--- config.mk ---
export PLATFORM = ihp-sg13g2
export DESIGN_NAME = instr_enc
export DESIGN_NICKNAME = d
export VERILOG_FILES = /design/src/rtl/instr_enc.sv
export SDC_FILE = /design/constraint.sdc
export NUM_CORES = 1
export LEC_CHECK = 0
export BUFFER_PORTS_ARGS = -buffer_cell sg13g2_buf_2
export CAP_MARGIN = 10
export CORE_UTILIZATION = 55
export DETAILED_ROUTE_END_ITERATION = 12
export HOLD_SLACK_MARGIN = 0.12
export PLACE_DENSITY = 0.94
export SYNTH_ARGS = -nofsm -noshare
export SYNTH_HDL_FRONTEND = slang
export SYNTH_SLANG_ARGS = --single-unit
--- constraint.sdc ---
create_clock -name clk -period 1.7 [get_ports clk]
set_clock_uncertainty 0.2 [all_clocks]
set_input_delay 0.085 -clock clk [delete_from_list [all_inputs] [get_ports clk]]
set_output_delay 0.085 -clock clk [all_outputs]
set_load 0.03 [all_outputs]
--- src/rtl/instr_enc.sv ---
// Host-request to SPI byte-pair encoder: a command byte then a data byte per cs_n frame.
// Optional watchdog on CMD/DATA enabled by defining INSTR_ENC_TIMEOUT_EN.
module instr_enc #(
  parameter int unsigned GAP_CYCLES = 2
) (
  input  logic       clk,
  input  logic       rst,
  input  logic       req_valid,
  output logic       req_ready,
  input  logic       req_write,
  input  logic [5:0] req_addr,
  input  logic [7:0] req_wdata,
  output logic       rsp_valid,
  output logic [7:0] rsp_rdata,
  output logic       rsp_err,
  output logic       cs_n,
  output logic [7:0] tx_byte,
  output logic       tx_start,
  input  logic       byte_sync,
  input  logic [7:0] rx_byte
);

  typedef enum logic [1:0] {IDLE, CMD, DATA, GAP} state_t;

  localparam logic [3:0] GAP_LOAD = (GAP_CYCLES == 0) ? 4'd0 : 4'(GAP_CYCLES - 1);
  localparam state_t     POST_ST  = (GAP_CYCLES == 0) ? IDLE : GAP;

  state_t     state, state_nx;
  logic       lat_write;
  logic [7:0] lat_wdata;
  logic [3:0] gap_cnt;
  logic       sync_ok;
  logic       hs, to_data, done, tout, tmo;

  // A byte_sync landing in the same cycle as tx_start belongs to no byte we sent.
  assign sync_ok   = byte_sync & ~tx_start;
  assign req_ready = (state == IDLE) & ~rst;

`ifdef INSTR_ENC_TIMEOUT_EN
  logic [7:0] wd_cnt;
  // wd_cnt equals cycles since the last tx_start; timeout lands on cycle 255.
  assign tmo = (wd_cnt == 8'd254);
`else
  assign tmo = 1'b0;
`endif

  always_comb begin
    state_nx = state;
    hs       = 1'b0;
    to_data  = 1'b0;
    done     = 1'b0;
    tout     = 1'b0;
    case (state)
      IDLE: if (req_valid) begin
        hs       = 1'b1;
        state_nx = CMD;
      end
      CMD: if (sync_ok) begin
        to_data  = 1'b1;
        state_nx = DATA;
      end else if (tmo) begin
        done     = 1'b1;
        tout     = 1'b1;
        state_nx = POST_ST;
      end
      DATA: if (sync_ok) begin
        done     = 1'b1;
        state_nx = POST_ST;
      end else if (tmo) begin
        done     = 1'b1;
        tout     = 1'b1;
        state_nx = POST_ST;
      end
      GAP: if (gap_cnt == 4'd0) state_nx = IDLE;
      default: state_nx = IDLE;
    endcase
  end

  always_ff @(posedge clk or posedge rst) begin
    if (rst) begin
      state     <= IDLE;
      lat_write <= 1'b0;
      lat_wdata <= '0;
      gap_cnt   <= '0;
      cs_n      <= 1'b1;
      tx_byte   <= '0;
      tx_start  <= 1'b0;
      rsp_valid <= 1'b0;
      rsp_rdata <= '0;
    end else begin
      state     <= state_nx;
      tx_start  <= 1'b0;
      rsp_valid <= 1'b0;
      if (hs) begin
        lat_write <= req_write;
        lat_wdata <= req_wdata;
        cs_n      <= 1'b0;
        tx_byte   <= {req_write, 1'b0, req_addr};
        tx_start  <= 1'b1;
      end
      if (to_data) begin
        tx_byte  <= lat_write ? lat_wdata : 8'h00;
        tx_start <= 1'b1;
      end
      if (done) begin
        rsp_valid <= 1'b1;
        cs_n      <= 1'b1;
        gap_cnt   <= GAP_LOAD;
        if (!tout && !lat_write) rsp_rdata <= rx_byte;
      end
      if (state == GAP && gap_cnt != 4'd0) gap_cnt <= gap_cnt - 4'd1;
    end
  end

`ifdef INSTR_ENC_TIMEOUT_EN
  always_ff @(posedge clk or posedge rst) begin
    if (rst) begin
      wd_cnt  <= '0;
      rsp_err <= 1'b0;
    end else begin
      if (hs || to_data)                   wd_cnt <= '0;
      else if (state == CMD || state == DATA) wd_cnt <= wd_cnt + 8'd1;
      if (done) rsp_err <= tout;
    end
  end
`else
  assign rsp_err = 1'b0;
`endif

endmodule

After elaboration in Yosys (flattened, before gate mapping)
Cells that the tools add are included.
- word-level logic and storage cells: 51
- bits in registers: 34
- output and inout bits: 21
- bits of input ports: 27
- bitwise gates (word level): 4
- multiplexer cells: 20
- eq/ne operators: 7
- reduce and logical (&&, ||, !) cells: 10
- add/sub/neg operators: 1
- operator list (cell ; number):
    $mux W8 ; 3
    $mux W1 ; 10
    $mux W2 ; 4
    $mux W4 ; 2
    $ne A2 B2 Y1 const B ; 4
    $pmux W2 S4 ; 1
    $reduce_bool A2 Y1 ; 3
    $eq A2 B2 Y1 const B ; 2
    $logic_not A4 Y1 ; 1
    $reduce_and A4 Y1 ; 1
    $reduce_bool A4 Y1 ; 1
    $sub A4 B1 Y4 const B ; 1
    $and A1 B1 Y1 ; 2
    $eq A2 B1 Y1 const B ; 1
    $logic_not A2 Y1 ; 1
    $not A1 Y1 ; 2
    $reduce_and A2 Y1 ; 1
    $logic_and A1 B1 Y1 ; 1
    $logic_not A1 Y1 ; 1

Logic depth before layout (Yosys ltp)
Gate-level depths: netlist of run 1.
- depth after elaboration: 6
- gate-level depth with buffers: 7
- depth with buffers taken out: 4

Worst setup path before layout of run 1
No wires, ideal clock.
- kind: reg-to-reg
- start point: reg tx_start
- end point: reg rsp_rdata[0]
- setup slack: 0.500 ns
- required time: 1.378 ns
- period minus slack after synthesis: 1.200 ns
- cell stages (with the launch flop): 6
- arrival time: 0.878 ns
- path buffers: 1
- library setup time: 0.122 ns
- cell sequence: dfrbpq_1 > nor2b_2 > nand3b_1 > buf_4 > nor2_2 > mux2_1
- longest elaborated chain between the ends: 5
- RTL lines (what ; line ; source):
    start: declaration ; 18 ; output logic tx_start,
    start signal: assignment ; 87 ; tx_start <= 1'b0;
    start signal: assignment ; 92 ; tx_start <= 1'b0;
    start signal: assignment ; 99 ; tx_start <= 1'b1;
    $not A1 Y1 ; 36 ; assign sync_ok = byte_sync & ~tx_start;
    $and A1 B1 Y1 ; 36 ;
    $mux W1 (2 in a row) ; -- ;
    $reduce_and A2 Y1 (no source line) ; -- ;
    end signal: assignment ; 109 ; if (!tout && !lat_write) rsp_rdata <= rx_byte;
    end: declaration ; 14 ; output logic [7:0] rsp_rdata,
Every way passes these cells.
A chain may end at the register's enable or synchronous reset.

Worst setup path after layout of run 1
- start point: reg state[1]
- end point: reg tx_byte[6]
- longest elaborated chain between the ends: 3
- elaborated cells between the ends (all ways): 6
- those cells by class: eq/ne (1); mux (3); reduce/logical (2)
- RTL lines (what ; line ; source):
    start: declaration ; 28 ; state_t state, state_nx;
    start signal: assignment ; 91 ; state <= state_nx;
    $eq A2 B1 Y1 or $logic_not A2 Y1 (tied branches) ; 53 ; case (state)
    $mux W1 ; 53 ;
    $mux W8 or $reduce_bool A2 Y1 (tied branches) ; -- ;
    end signal: assignment ; 98 ; tx_byte <= {req_write, 1'b0, req_addr};
    end signal: assignment ; 102 ; tx_byte <= lat_write ? lat_wdata : 8'h00;
    end: declaration ; 17 ; output logic [7:0] tx_byte,
Several ways; a longest one is shown, not always the timed one.

==> metrics.yaml, run 1 <==
route:
  drtAntennaViolNets: 0
  avgViaCountPerCell: 6.06
  metal4_length_um: 486
  firstDrtPassIters: 4
  drt-wirelength-per-cell_um: 29.0
  wl_um: 6650
  vias: 1388
  wl_metal2_um: 3600
  route.detailed.drc: 0
  drt_iter0_drc: 106
  metal3_length_um: 2560
timing:
  worst_pin_slew_ns: 0.306
  drv_fanout: 0
  period_minus_slack_ns: 1.65
  max_slew_margin_pct: 87.8
  fin_setup_tns_ns: 0
  finalHoldViolations: 0
  max_freq_mhz: 608
  whs_ns: 0.118
  post-route-period-util_pct: 96.8
  slew_viol_final: 0
  setup_viol: 0
floorplanning:
  die_w_um: 105
  pin_count: 48
  start_util_pct: 56.7
  die_h_um: 105
  n_tap_cell: 0
  dieArea_um2: 10900
  design.core.area_um2: 4700
  num_rows: 18
worst_setup_path:
  arrival_ns: 1.57
  crit_start: "state[1]"
  crit_family: "buffers and inverters"
  timing.rr.start: "state[1]"
  critPathBufInv: 3
  crit_path_top_delay_cell: "dlygate4sd3_1"
  reg2regPathDepth: 7
  critical_path.startpoint_type: "flip-flop"
  path_depth: 7
  crit_type: "flip-flop to flip-flop"
  rr_endpoint: "tx_byte[6]"
  critPathMaxFanout: 8
  cp.required_ns: 1.62
  path_cells: "buf_1 -> nor2b_1 -> and2_1 -> buf_2 -> nand3_1 -> o21ai_1 -> dlygate4sd3_1"
  r2r_setup_slack_ns: 0.05
  cp-endpoint: "tx_byte[6]"
  cp-end-kind: "flip-flop"
  slowest_delay_ns: 0.39
logic_synthesis:
  ys_types: 21
  ys_seq_elements: 34
  synth_area_leaders: "dfrbpq_1 (62%), mux2_1 (12%), nand3_1 (5.4%), nand2_1 (4.6%), o21ai_1 (3.1%)"
  synth_cells: 128
  ys_seq_area_share_pct: 62.5
  synth_nets: 155
  yosys-top-cells-count: "dfrbpq_1 (34), mux2_1 (17), nand2_1 (17)"
  synth_largest_area_cell: "dfrbpq_1"
  avgSynthCellArea_um2: 20.8
  synth_top_area_share_pct: 62.5
  yosysWarningCount: 1
  synth_ff_type: "dfrbpq_1"
  yosysMostFrequentCell: "dfrbpq_1"
  synth_area_um2: 2670
global_route:
  grt_max_degree: 9
  grt_pass1_wl_um: 10200
  first_global_vias: 1353
  antenna_found_initial: 0
  grt_overflow: 0
  grt_usage_pct: 9.04
power_and_ir_drop:
  cellPowerDensity_nw_per_um2: 814
  total_leakage_power_nw: 93.3
  p_total_mw: 3.09
  ir_worst_vdd_mv: 8.88
cells_and_area:
  num_antenna_cells: 0
  final_core_util_pct: 80.7
  final_layout_size_suffix_gt1_share_pct: 25.8
  finalNonFillerCells: 229
  layout.nets: 252
  fill_cells: 164
  area_growth_pct: 42.3
clock_network:
  cts_htree_levels: 3
  path_clk_slew_ns: 0.06
  cts_root_buf: "buf_2"
  cts_tree: "built"
  clock-sinks: 34
  clk_path_buf_depth: 2
  cts_buffers: 9
  clock_latency_ns: 0.24
place:
  dp.final_hpwl_um: 3990
  place_inst: 175
  io_buffer_count: 46
  gp_congestion: 0.473
job:
  drv_cap: 0
worst_hold_path:
  hold_path.class: "flip-flop to flip-flop"
run_status:
  status: "complete, no violations"
## cell type report
class	instances	area [um2]	share of cell area [%]
Timing Repair Buffer	94	1100	29.1
Clock inverter	6	32.7	0.861
Multi-Input combinational cell	78	865	22.8
Tie cell	1	7.26	0.191
Sequential cell	34	1670	43.9
Clock buffer	9	81.6	2.15
Inverter	7	38.1	1.00
## routing by layer
layer / vias up / track usage, % / part of all wire (%)
Metal2: 658 / 26.2 / 54
Metal4: 0 / 0.226 / 7.3
Metal5: - / 0 / 0
Metal1: 655 / - / -
Metal3: 75 / 11.7 / 38
## how the worst min path moves through the flow
stage	from	to	slack (ns)	cells past startpoint
6_report	cs_n	cs_n	0.12	2
3_3_place_gp	req_addr[0]	tx_byte[0]	0.06	3
5_1_grt	cs_n	cs_n	0.14	2
2_1_floorplan	req_write	lat_write	-0.008	2
4_1_cts	cs_n	cs_n	0.12	2
3_5_place_dp	req_addr[3]	tx_byte[3]	0.07	3
## state kept, by name (all words and copies together), names as in the netlist
register	flops
lat_wdata	8
tx_byte	8
gap_cnt	4
lat_write	1
rsp_rdata	8
rsp_valid	1
tx_start	1
state	2
cs_n	1
## cells in the final DEF, fill, tap and decap left out, types with 4 or more instances in the layout
| master | count |
|---|---|
| buf_2 | 56 |
| dlygate4sd3_1 | 37 |
| dfrbpq_1 | 34 |
| nand2_1 | 17 |
| mux2_1 | 17 |
| nand3_1 | 16 |
| inv_1 | 13 |
| buf_1 | 10 |
| o21ai_1 | 9 |
| and2_1 | 4 |
## repair_timing
item | CTS | global route
hold buffers | 37 | 0
setup endpoints to repair | 0 | 1
gates resized for setup | 0 | 1
setup buffers | 0 | 2
endpoints found under the hold margin | 36 | 0
## per-stage QoR
step | setup WS (ns) | instance area (um2)
global placement | 0.402 | 3060
detailed placement | 0.299 | 3060
floorplan | 0.500 | 2670
CTS | 0.0615 | 3780
global route | -0.0281 | 3790
finish | 0.0550 | 3790
## power breakdown
group,internal [mW],switching (mW)
Combinational,0.516,0.542
Clock,0.115,0.198
Sequential,1.56,0.154
Total,2.19,0.893
## kinds of logic (layout without fill, tap and decap cells)
kind of cell           after synthesis  after routing  share of synthesized area (%)
multiplexers                        18             18                           12.3
other                                1              1                          0.272
flip-flops                          34             34                           62.5
AO/OA/AOI/OAI                       13             13                           4.76
AND/OR/NAND/NOR                     47             47                           15.4
buffers and inverters               15            116                           4.77
## worst register-to-register path, stage by stage, from the launching register on
cell and delay [ns]:
dfrbpq_1 0.24, buf_1 0.13, nor2b_1 0.11, and2_1 0.14
buf_2 0.14, nand3_1 0.11, o21ai_1 0.06, dlygate4sd3_1 0.39
Power figures use the tool's default switching activity.
==> run 2: changes to the inputs <==
Settings changed: CORE_UTILIZATION 55 to 51, PLACE_DENSITY 0.94 to 0.88.
Clock period 1.7 ns to 1.6 ns, I/O delays scaled along.
==> metrics.yaml, run 2 (synthesis results as in run 1) <==
cells_and_area:
  final_cell_mix: "buf_2 (47), dlygate4sd3_1 (38), dfrbpq_1 (34)"
  layout.nets: 253  # +0.40%
  layout_commonest_cell: "buf_2"
  fill_cells: 181  # +10%
  reg_top3: "lat_wdata: 8 flops, rsp_rdata: 8 flops, tx_byte: 8 flops"
  seq_area_um2: 1670  # unchanged
  num_antenna_cells: 0  # unchanged
  area_growth_pct: 44.8
  multi_input_area_um2: 865  # unchanged
  final_layout_size_suffix_gt1_share_pct: 25.7  # -0.11 points
  finalNonFillerCells: 230  # +0.44%
  final_core_util_pct: 78.8  # -1.9 points
route:
  metal4_length_um: 142  # -71%
  avgViaCountPerCell: 5.61  # -7.5%
  highest-signal-layer: "Metal4"
  drt_iter0_drc: 54  # -49%
  metal3_length_um: 2500  # -2.2%
  wl_metal2_um: 3170  # -12%
  route.detailed.drc: 0  # unchanged
  firstDrtPassIters: 4  # unchanged
  drtAntennaViolNets: 0  # unchanged
  vias: 1290  # -7.1%
  drt-wirelength-per-cell_um: 25.3  # -13%
  wl_um: 5810  # -13%
timing:
  post-route-period-util_pct: 95.3
  rsz0062_at_grt: "no"
  setup_viol: 0  # unchanged
  worst_pin_slew_ns: 0.362  # +0.0568 ns
  period_minus_slack_ns: 1.53
  fin_setup_tns_ns: 0  # unchanged
  finalHoldViolations: 0  # unchanged
  drv_fanout: 0  # unchanged
  max_freq_mhz: 656
  slew_viol_final: 0  # unchanged
  whs_ns: 0.111  # -0.00693 ns
  max_slew_margin_pct: 85.5  # -2.3 points
power_and_ir_drop:
  ir_worst_vdd_mv: 8.99  # +1.2%
  p_comb_share_pct: 32.4  # -1.9 points
  power_frac_seq_pct: 54.9  # -0.7 points
  cellPowerDensity_nw_per_um2: 858  # +5.5%
  total_leakage_power_nw: 102  # +9.5%
  power.switching_mw: 0.891  # -0.26%
  clockPowerShare_pct: 12.7  # +2.6 points
  p_total_mw: 3.31  # +7.3%
  power.internal_mw: 2.42  # +10%
  sw_frac_of_total_pct: 26.9  # -2.0 points
clock_network:
  path_clk_slew_ns: 0.04  # -0.02 ns
  clk_path_buf_depth: 2  # unchanged
  cts_buffers: 9  # unchanged
  clock_latency_ns: 0.22  # -0.02 ns
  cts_root_buf: "buf_4"
  cts_tree: "built"
  cts_htree_levels: 3  # unchanged
  clock-sinks: 34  # unchanged
worst_setup_path:
  arrival_ns: 1.42  # -0.15 ns
  slowest_delay_ns: 0.39  # about the same
  crit_family: "buffers and inverters"
  path_depth: 8  # +1
  cp-end-kind: "flip-flop"
  path_cells: "dlygate4sd3_1 -> buf_2 -> nor2b_2 -> nand3b_1 -> buf_1 -> inv_1 -> o21ai_1 -> dlygate4sd3_1"
  path_common_cell: "dlygate4sd3_1"
  critPathMaxFanout: 5  # -3
  cp.required_ns: 1.50  # -0.12 ns
  crit_type: "input pin to flip-flop"
  critical_path.startpoint_type: "input pin"
  critPathBufInv: 5  # +2
  crit_path_top_delay_cell: "dlygate4sd3_1"
  reg2regPathDepth: 4  # -3
place:
  dp.final_hpwl_um: 3870  # -2.9%
  gp_congestion: 0.538  # +14%
  place_inst: 176  # +0.57%
  io_buffer_count: 46  # unchanged
global_route:
  first_global_vias: 1330  # -1.7%
  grt_overflow: 0  # unchanged
  grt_max_degree: 9  # unchanged
  antenna_found_initial: 0  # unchanged
  grt_pass1_wl_um: 9060  # -11%
  grt_usage_pct: 7.46  # -1.6 points
job:
  drv_cap: 0  # unchanged
run_status:
  status: "complete, no violations"
floorplanning:
  n_tap_cell: 0  # unchanged
  num_rows: 18  # unchanged
  dieArea_um2: 11500  # +5.2%
  die_w_um: 107  # +2.6%
  die_h_um: 107  # +2.6%
  start_util_pct: 54.4  # -2.3 points
  design.core.area_um2: 4900  # +4.2%
  pin_count: 48  # unchanged
worst_hold_path:
  hold_path.class: "flip-flop to flip-flop"
  whs_path_depth: 2  # unchanged
run 2: path summary, 6_finish.rpt:
path	from	slack (ns)	end
setup / recovery	byte_sync	0.07	cs_n
hold / removal	tx_byte[6]	0.11	tx_byte[6]
setup reg to reg	state[0]	0.12	lat_wdata[1]
hold reg to reg	tx_byte[6]	0.11	tx_byte[6]
max in group asynchronous	rst	0.44	lat_wdata[3]
min in group asynchronous	rst	0.41	gap_cnt[1]
run 2: metrics by stage:
stage	worst slack [ns]	area, um2
2_1_floorplan	0.400	2670
3_3_place_gp	0.391	3070
3_5_place_dp	0.340	3070
4_1_cts	0.0948	3850
5_1_grt	0.0290	3860
6_report	0.0747	3860
run 2: routing by layer:
layer / GRT usage, % / vias up
Metal5: 0 / -
Metal3: 10.5 / 31
Metal1: - / 656
Metal2: 20.6 / 603
Metal4: 0 / 0
run 2: final cells by class:
type,count,share of cell area (%)
Tie cell,1,0.188
Timing Repair Buffer,95,29.0
Clock inverter,6,0.846
Sequential cell,34,43.2
Inverter,7,0.987
Multi-Input combinational cell,78,22.4
Clock buffer,9,3.39
run 2: power by group through the flow:
stage	clock network [mW]	registers, mW	logic (mW)
after global placement	0	1.81	0.864
after floorplan	0	1.96	0.470
final	0.422	1.82	1.07
after detailed placement	0	1.83	0.886
after CTS	0.430	1.82	1.05
after global routing	0.466	1.85	1.15
run 2: worst reg2reg max path, stage by stage (launching register included):
cell and delay (ns):
dfrbpq_1 0.24, nor2_1 0.14, and2_1 0.21, mux2_1 0.19, dlygate4sd3_1 0.38
run 2: what timing repair did:
item,4_1_cts,5_1_grt
resized for setup,0,0
setup buffers,0,1
endpoints found under the setup margin,0,1
endpoints found under the hold margin,35,0
hold buffers,38,0
==> run 3: changes to the inputs <==
Settings changed: CORE_MARGIN set to 20, MAX_ROUTING_LAYER set to Metal4.
==> metrics.yaml, run 3 (synthesis results as in run 1) <==
clock_network:
  cts_tree: "built"
  cts_buffers: 9  # unchanged
  clock_latency_ns: 0.23  # about the same
  clock-sinks: 34  # unchanged
  path_clk_slew_ns: 0.04  # about the same
  cts_htree_levels: 3  # unchanged
  clk_path_buf_depth: 2  # unchanged
  cts_root_buf: "buf_4"
cells_and_area:
  num_antenna_cells: 0  # unchanged
  area_growth_pct: 49.4
  final_cell_mix: "buf_2 (48), dlygate4sd3_1 (45), dfrbpq_1 (34)"
  final_layout_size_suffix_gt1_share_pct: 25.2  # -0.44 points
  layout_commonest_cell: "buf_2"
  layout.nets: 261  # +3.2%
  reg_top3: "lat_wdata: 8 flops, rsp_rdata: 8 flops, tx_byte: 8 flops"
  final_area_um2: 3980  # +3.2%
timing:
  max_slew_margin_pct: 86.8  # +1.3 points
  whs_ns: 0.124  # +0.0133 ns
  setup_viol: 0  # unchanged
  post-route-period-util_pct: 95.8  # +0.42 points
  rsz0062_at_grt: "no"
  fin_setup_tns_ns: 0  # unchanged
  drv_fanout: 0  # unchanged
  period_minus_slack_ns: 1.53  # +0.00674 ns
  worst_pin_slew_ns: 0.331  # -0.0316 ns
  finalHoldViolations: 0  # unchanged
  max_freq_mhz: 653  # -0.44%
  slew_viol_final: 0  # unchanged
global_route:
  grt_usage_pct: 9.83  # +2.4 points
  grt_pass1_wl_um: 9360  # +3.3%
  antenna_found_initial: 0  # unchanged
  grt_overflow: 0  # unchanged
  first_global_vias: 1346  # +1.2%
  grt_max_degree: 9  # unchanged
route:
  firstDrtPassIters: 4  # unchanged
  route.detailed.drc: 0  # unchanged
  wl_metal2_um: 3450  # +8.8%
  avgViaCountPerCell: 5.37  # -4.3%
  metal3_length_um: 2550  # +1.7%
  drtAntennaViolNets: 0  # unchanged
  metal4_length_um: 169  # +19%
  vias: 1278  # -0.93%
  wl_um: 6160  # +6.0%
  drt_iter0_drc: 101  # +87%
  drt-wirelength-per-cell_um: 25.9  # +2.4%
floorplanning:
  die_h_um: 112  # +4.7%
  start_util_pct: 54.4  # unchanged
  n_tap_cell: 0  # unchanged
  pin_count: 48  # unchanged
  design.core.area_um2: 4900  # unchanged
  dieArea_um2: 12600  # +9.5%
  die_w_um: 112  # +4.7%
  num_rows: 18  # unchanged
place:
  gp_congestion: 0.662  # +23%
  io_buffer_count: 46  # unchanged
  dp.final_hpwl_um: 3970  # +2.5%
  placed_area_um2: 3060  # -0.18%
power_and_ir_drop:
  cellPowerDensity_nw_per_um2: 853  # -0.66%
  total_leakage_power_nw: 98.8  # -3.3%
  ir_worst_vdd_mv: 8.95  # -0.40%
worst_setup_path:
  crit_type: "flip-flop to flip-flop"
  crit_start: "state[0]"
  cp-end-kind: "flip-flop"
  arrival_ns: 1.44  # +0.02 ns
  timing.rr.start: "state[0]"
  critical_path.startpoint_type: "flip-flop"
  critPathMaxFanout: 8  # +3
  cp.required_ns: 1.51  # about the same
job:
  drv_cap: 0  # unchanged
run_status:
  status: "complete, no violations"
worst_hold_path:
  min_from: "gap_cnt[1]"
  hold_path.class: "flip-flop to flip-flop"
run 3: cell types whose count changed in the layout (fill, tap and decap cells not counted), sizes merged:
cell         previous run  this run
buf                    66        67
dlygate4sd3            38        45
run 3: stage by stage:
stage | total power, mW | setup WS (ns) | cells | utilization, %
after floorplan | 2.43 | 0.400 | 128 | -
after global placement | 2.67 | 0.384 | 175 | 62.5
after detailed placement | 2.72 | 0.331 | 175 | 62.5
after CTS | 3.37 | 0.0578 | 234 | 80.5
after global routing | 3.56 | 0.000364 | 238 | 81.3
final | 3.40 | 0.0679 | 238 | 81.3
run 3: timing repair:
item,in CTS,in global routing
hold buffers,44,1
setup endpoints to repair,0,2
endpoints found under the hold margin,36,1
setup buffers,0,3
gates resized for setup,0,0
run 3: worst paths after layout:
path | slack, ns | endpoint | cells past startpoint
max | 0.07 | tx_byte[6] | 6
min | 0.12 | gap_cnt[1] | 2
max reg2reg | 0.07 | tx_byte[6] | 6
min reg2reg | 0.12 | gap_cnt[1] | 2
max in group asynchronous | 0.44 | lat_wdata[0] | 5
min in group asynchronous | 0.41 | state[1] | 3
run 3: worst max-delay path, stage by stage (launching register included):
cell and delay [ns]:
dfrbpq_1 0.27, nor2b_1 0.16, and2_1 0.12, buf_1 0.13, nand3_1 0.10, o21ai_1 0.05
dlygate4sd3_1 0.39
run 3: layout make-up:
| type | count | area (um2) |
|---|---|---|
| Sequential cell | 34 | 1670 |
| Timing Repair Buffer | 103 | 1240 |
| Fill cell | 166 | 916 |
| Multi-Input combinational cell | 78 | 865 |
| Clock buffer | 9 | 131 |
| Inverter | 7 | 38.1 |
| Clock inverter | 6 | 32.7 |
| Tie cell | 1 | 7.26 |
run 3: routing by layer:
metal	GRT usage [%]	vias up	part of all wire [%]
Metal1	-	674	-
Metal2	19.3	572	56
Metal3	10.1	32	41
Metal4	0	0	2.7
Metal5	-	-	0
run 3: power by group:
part / internal (mW) / switching (mW)
logic: 0.602 / 0.555
clock network: 0.217 / 0.206
registers: 1.67 / 0.148
total: 2.49 / 0.909
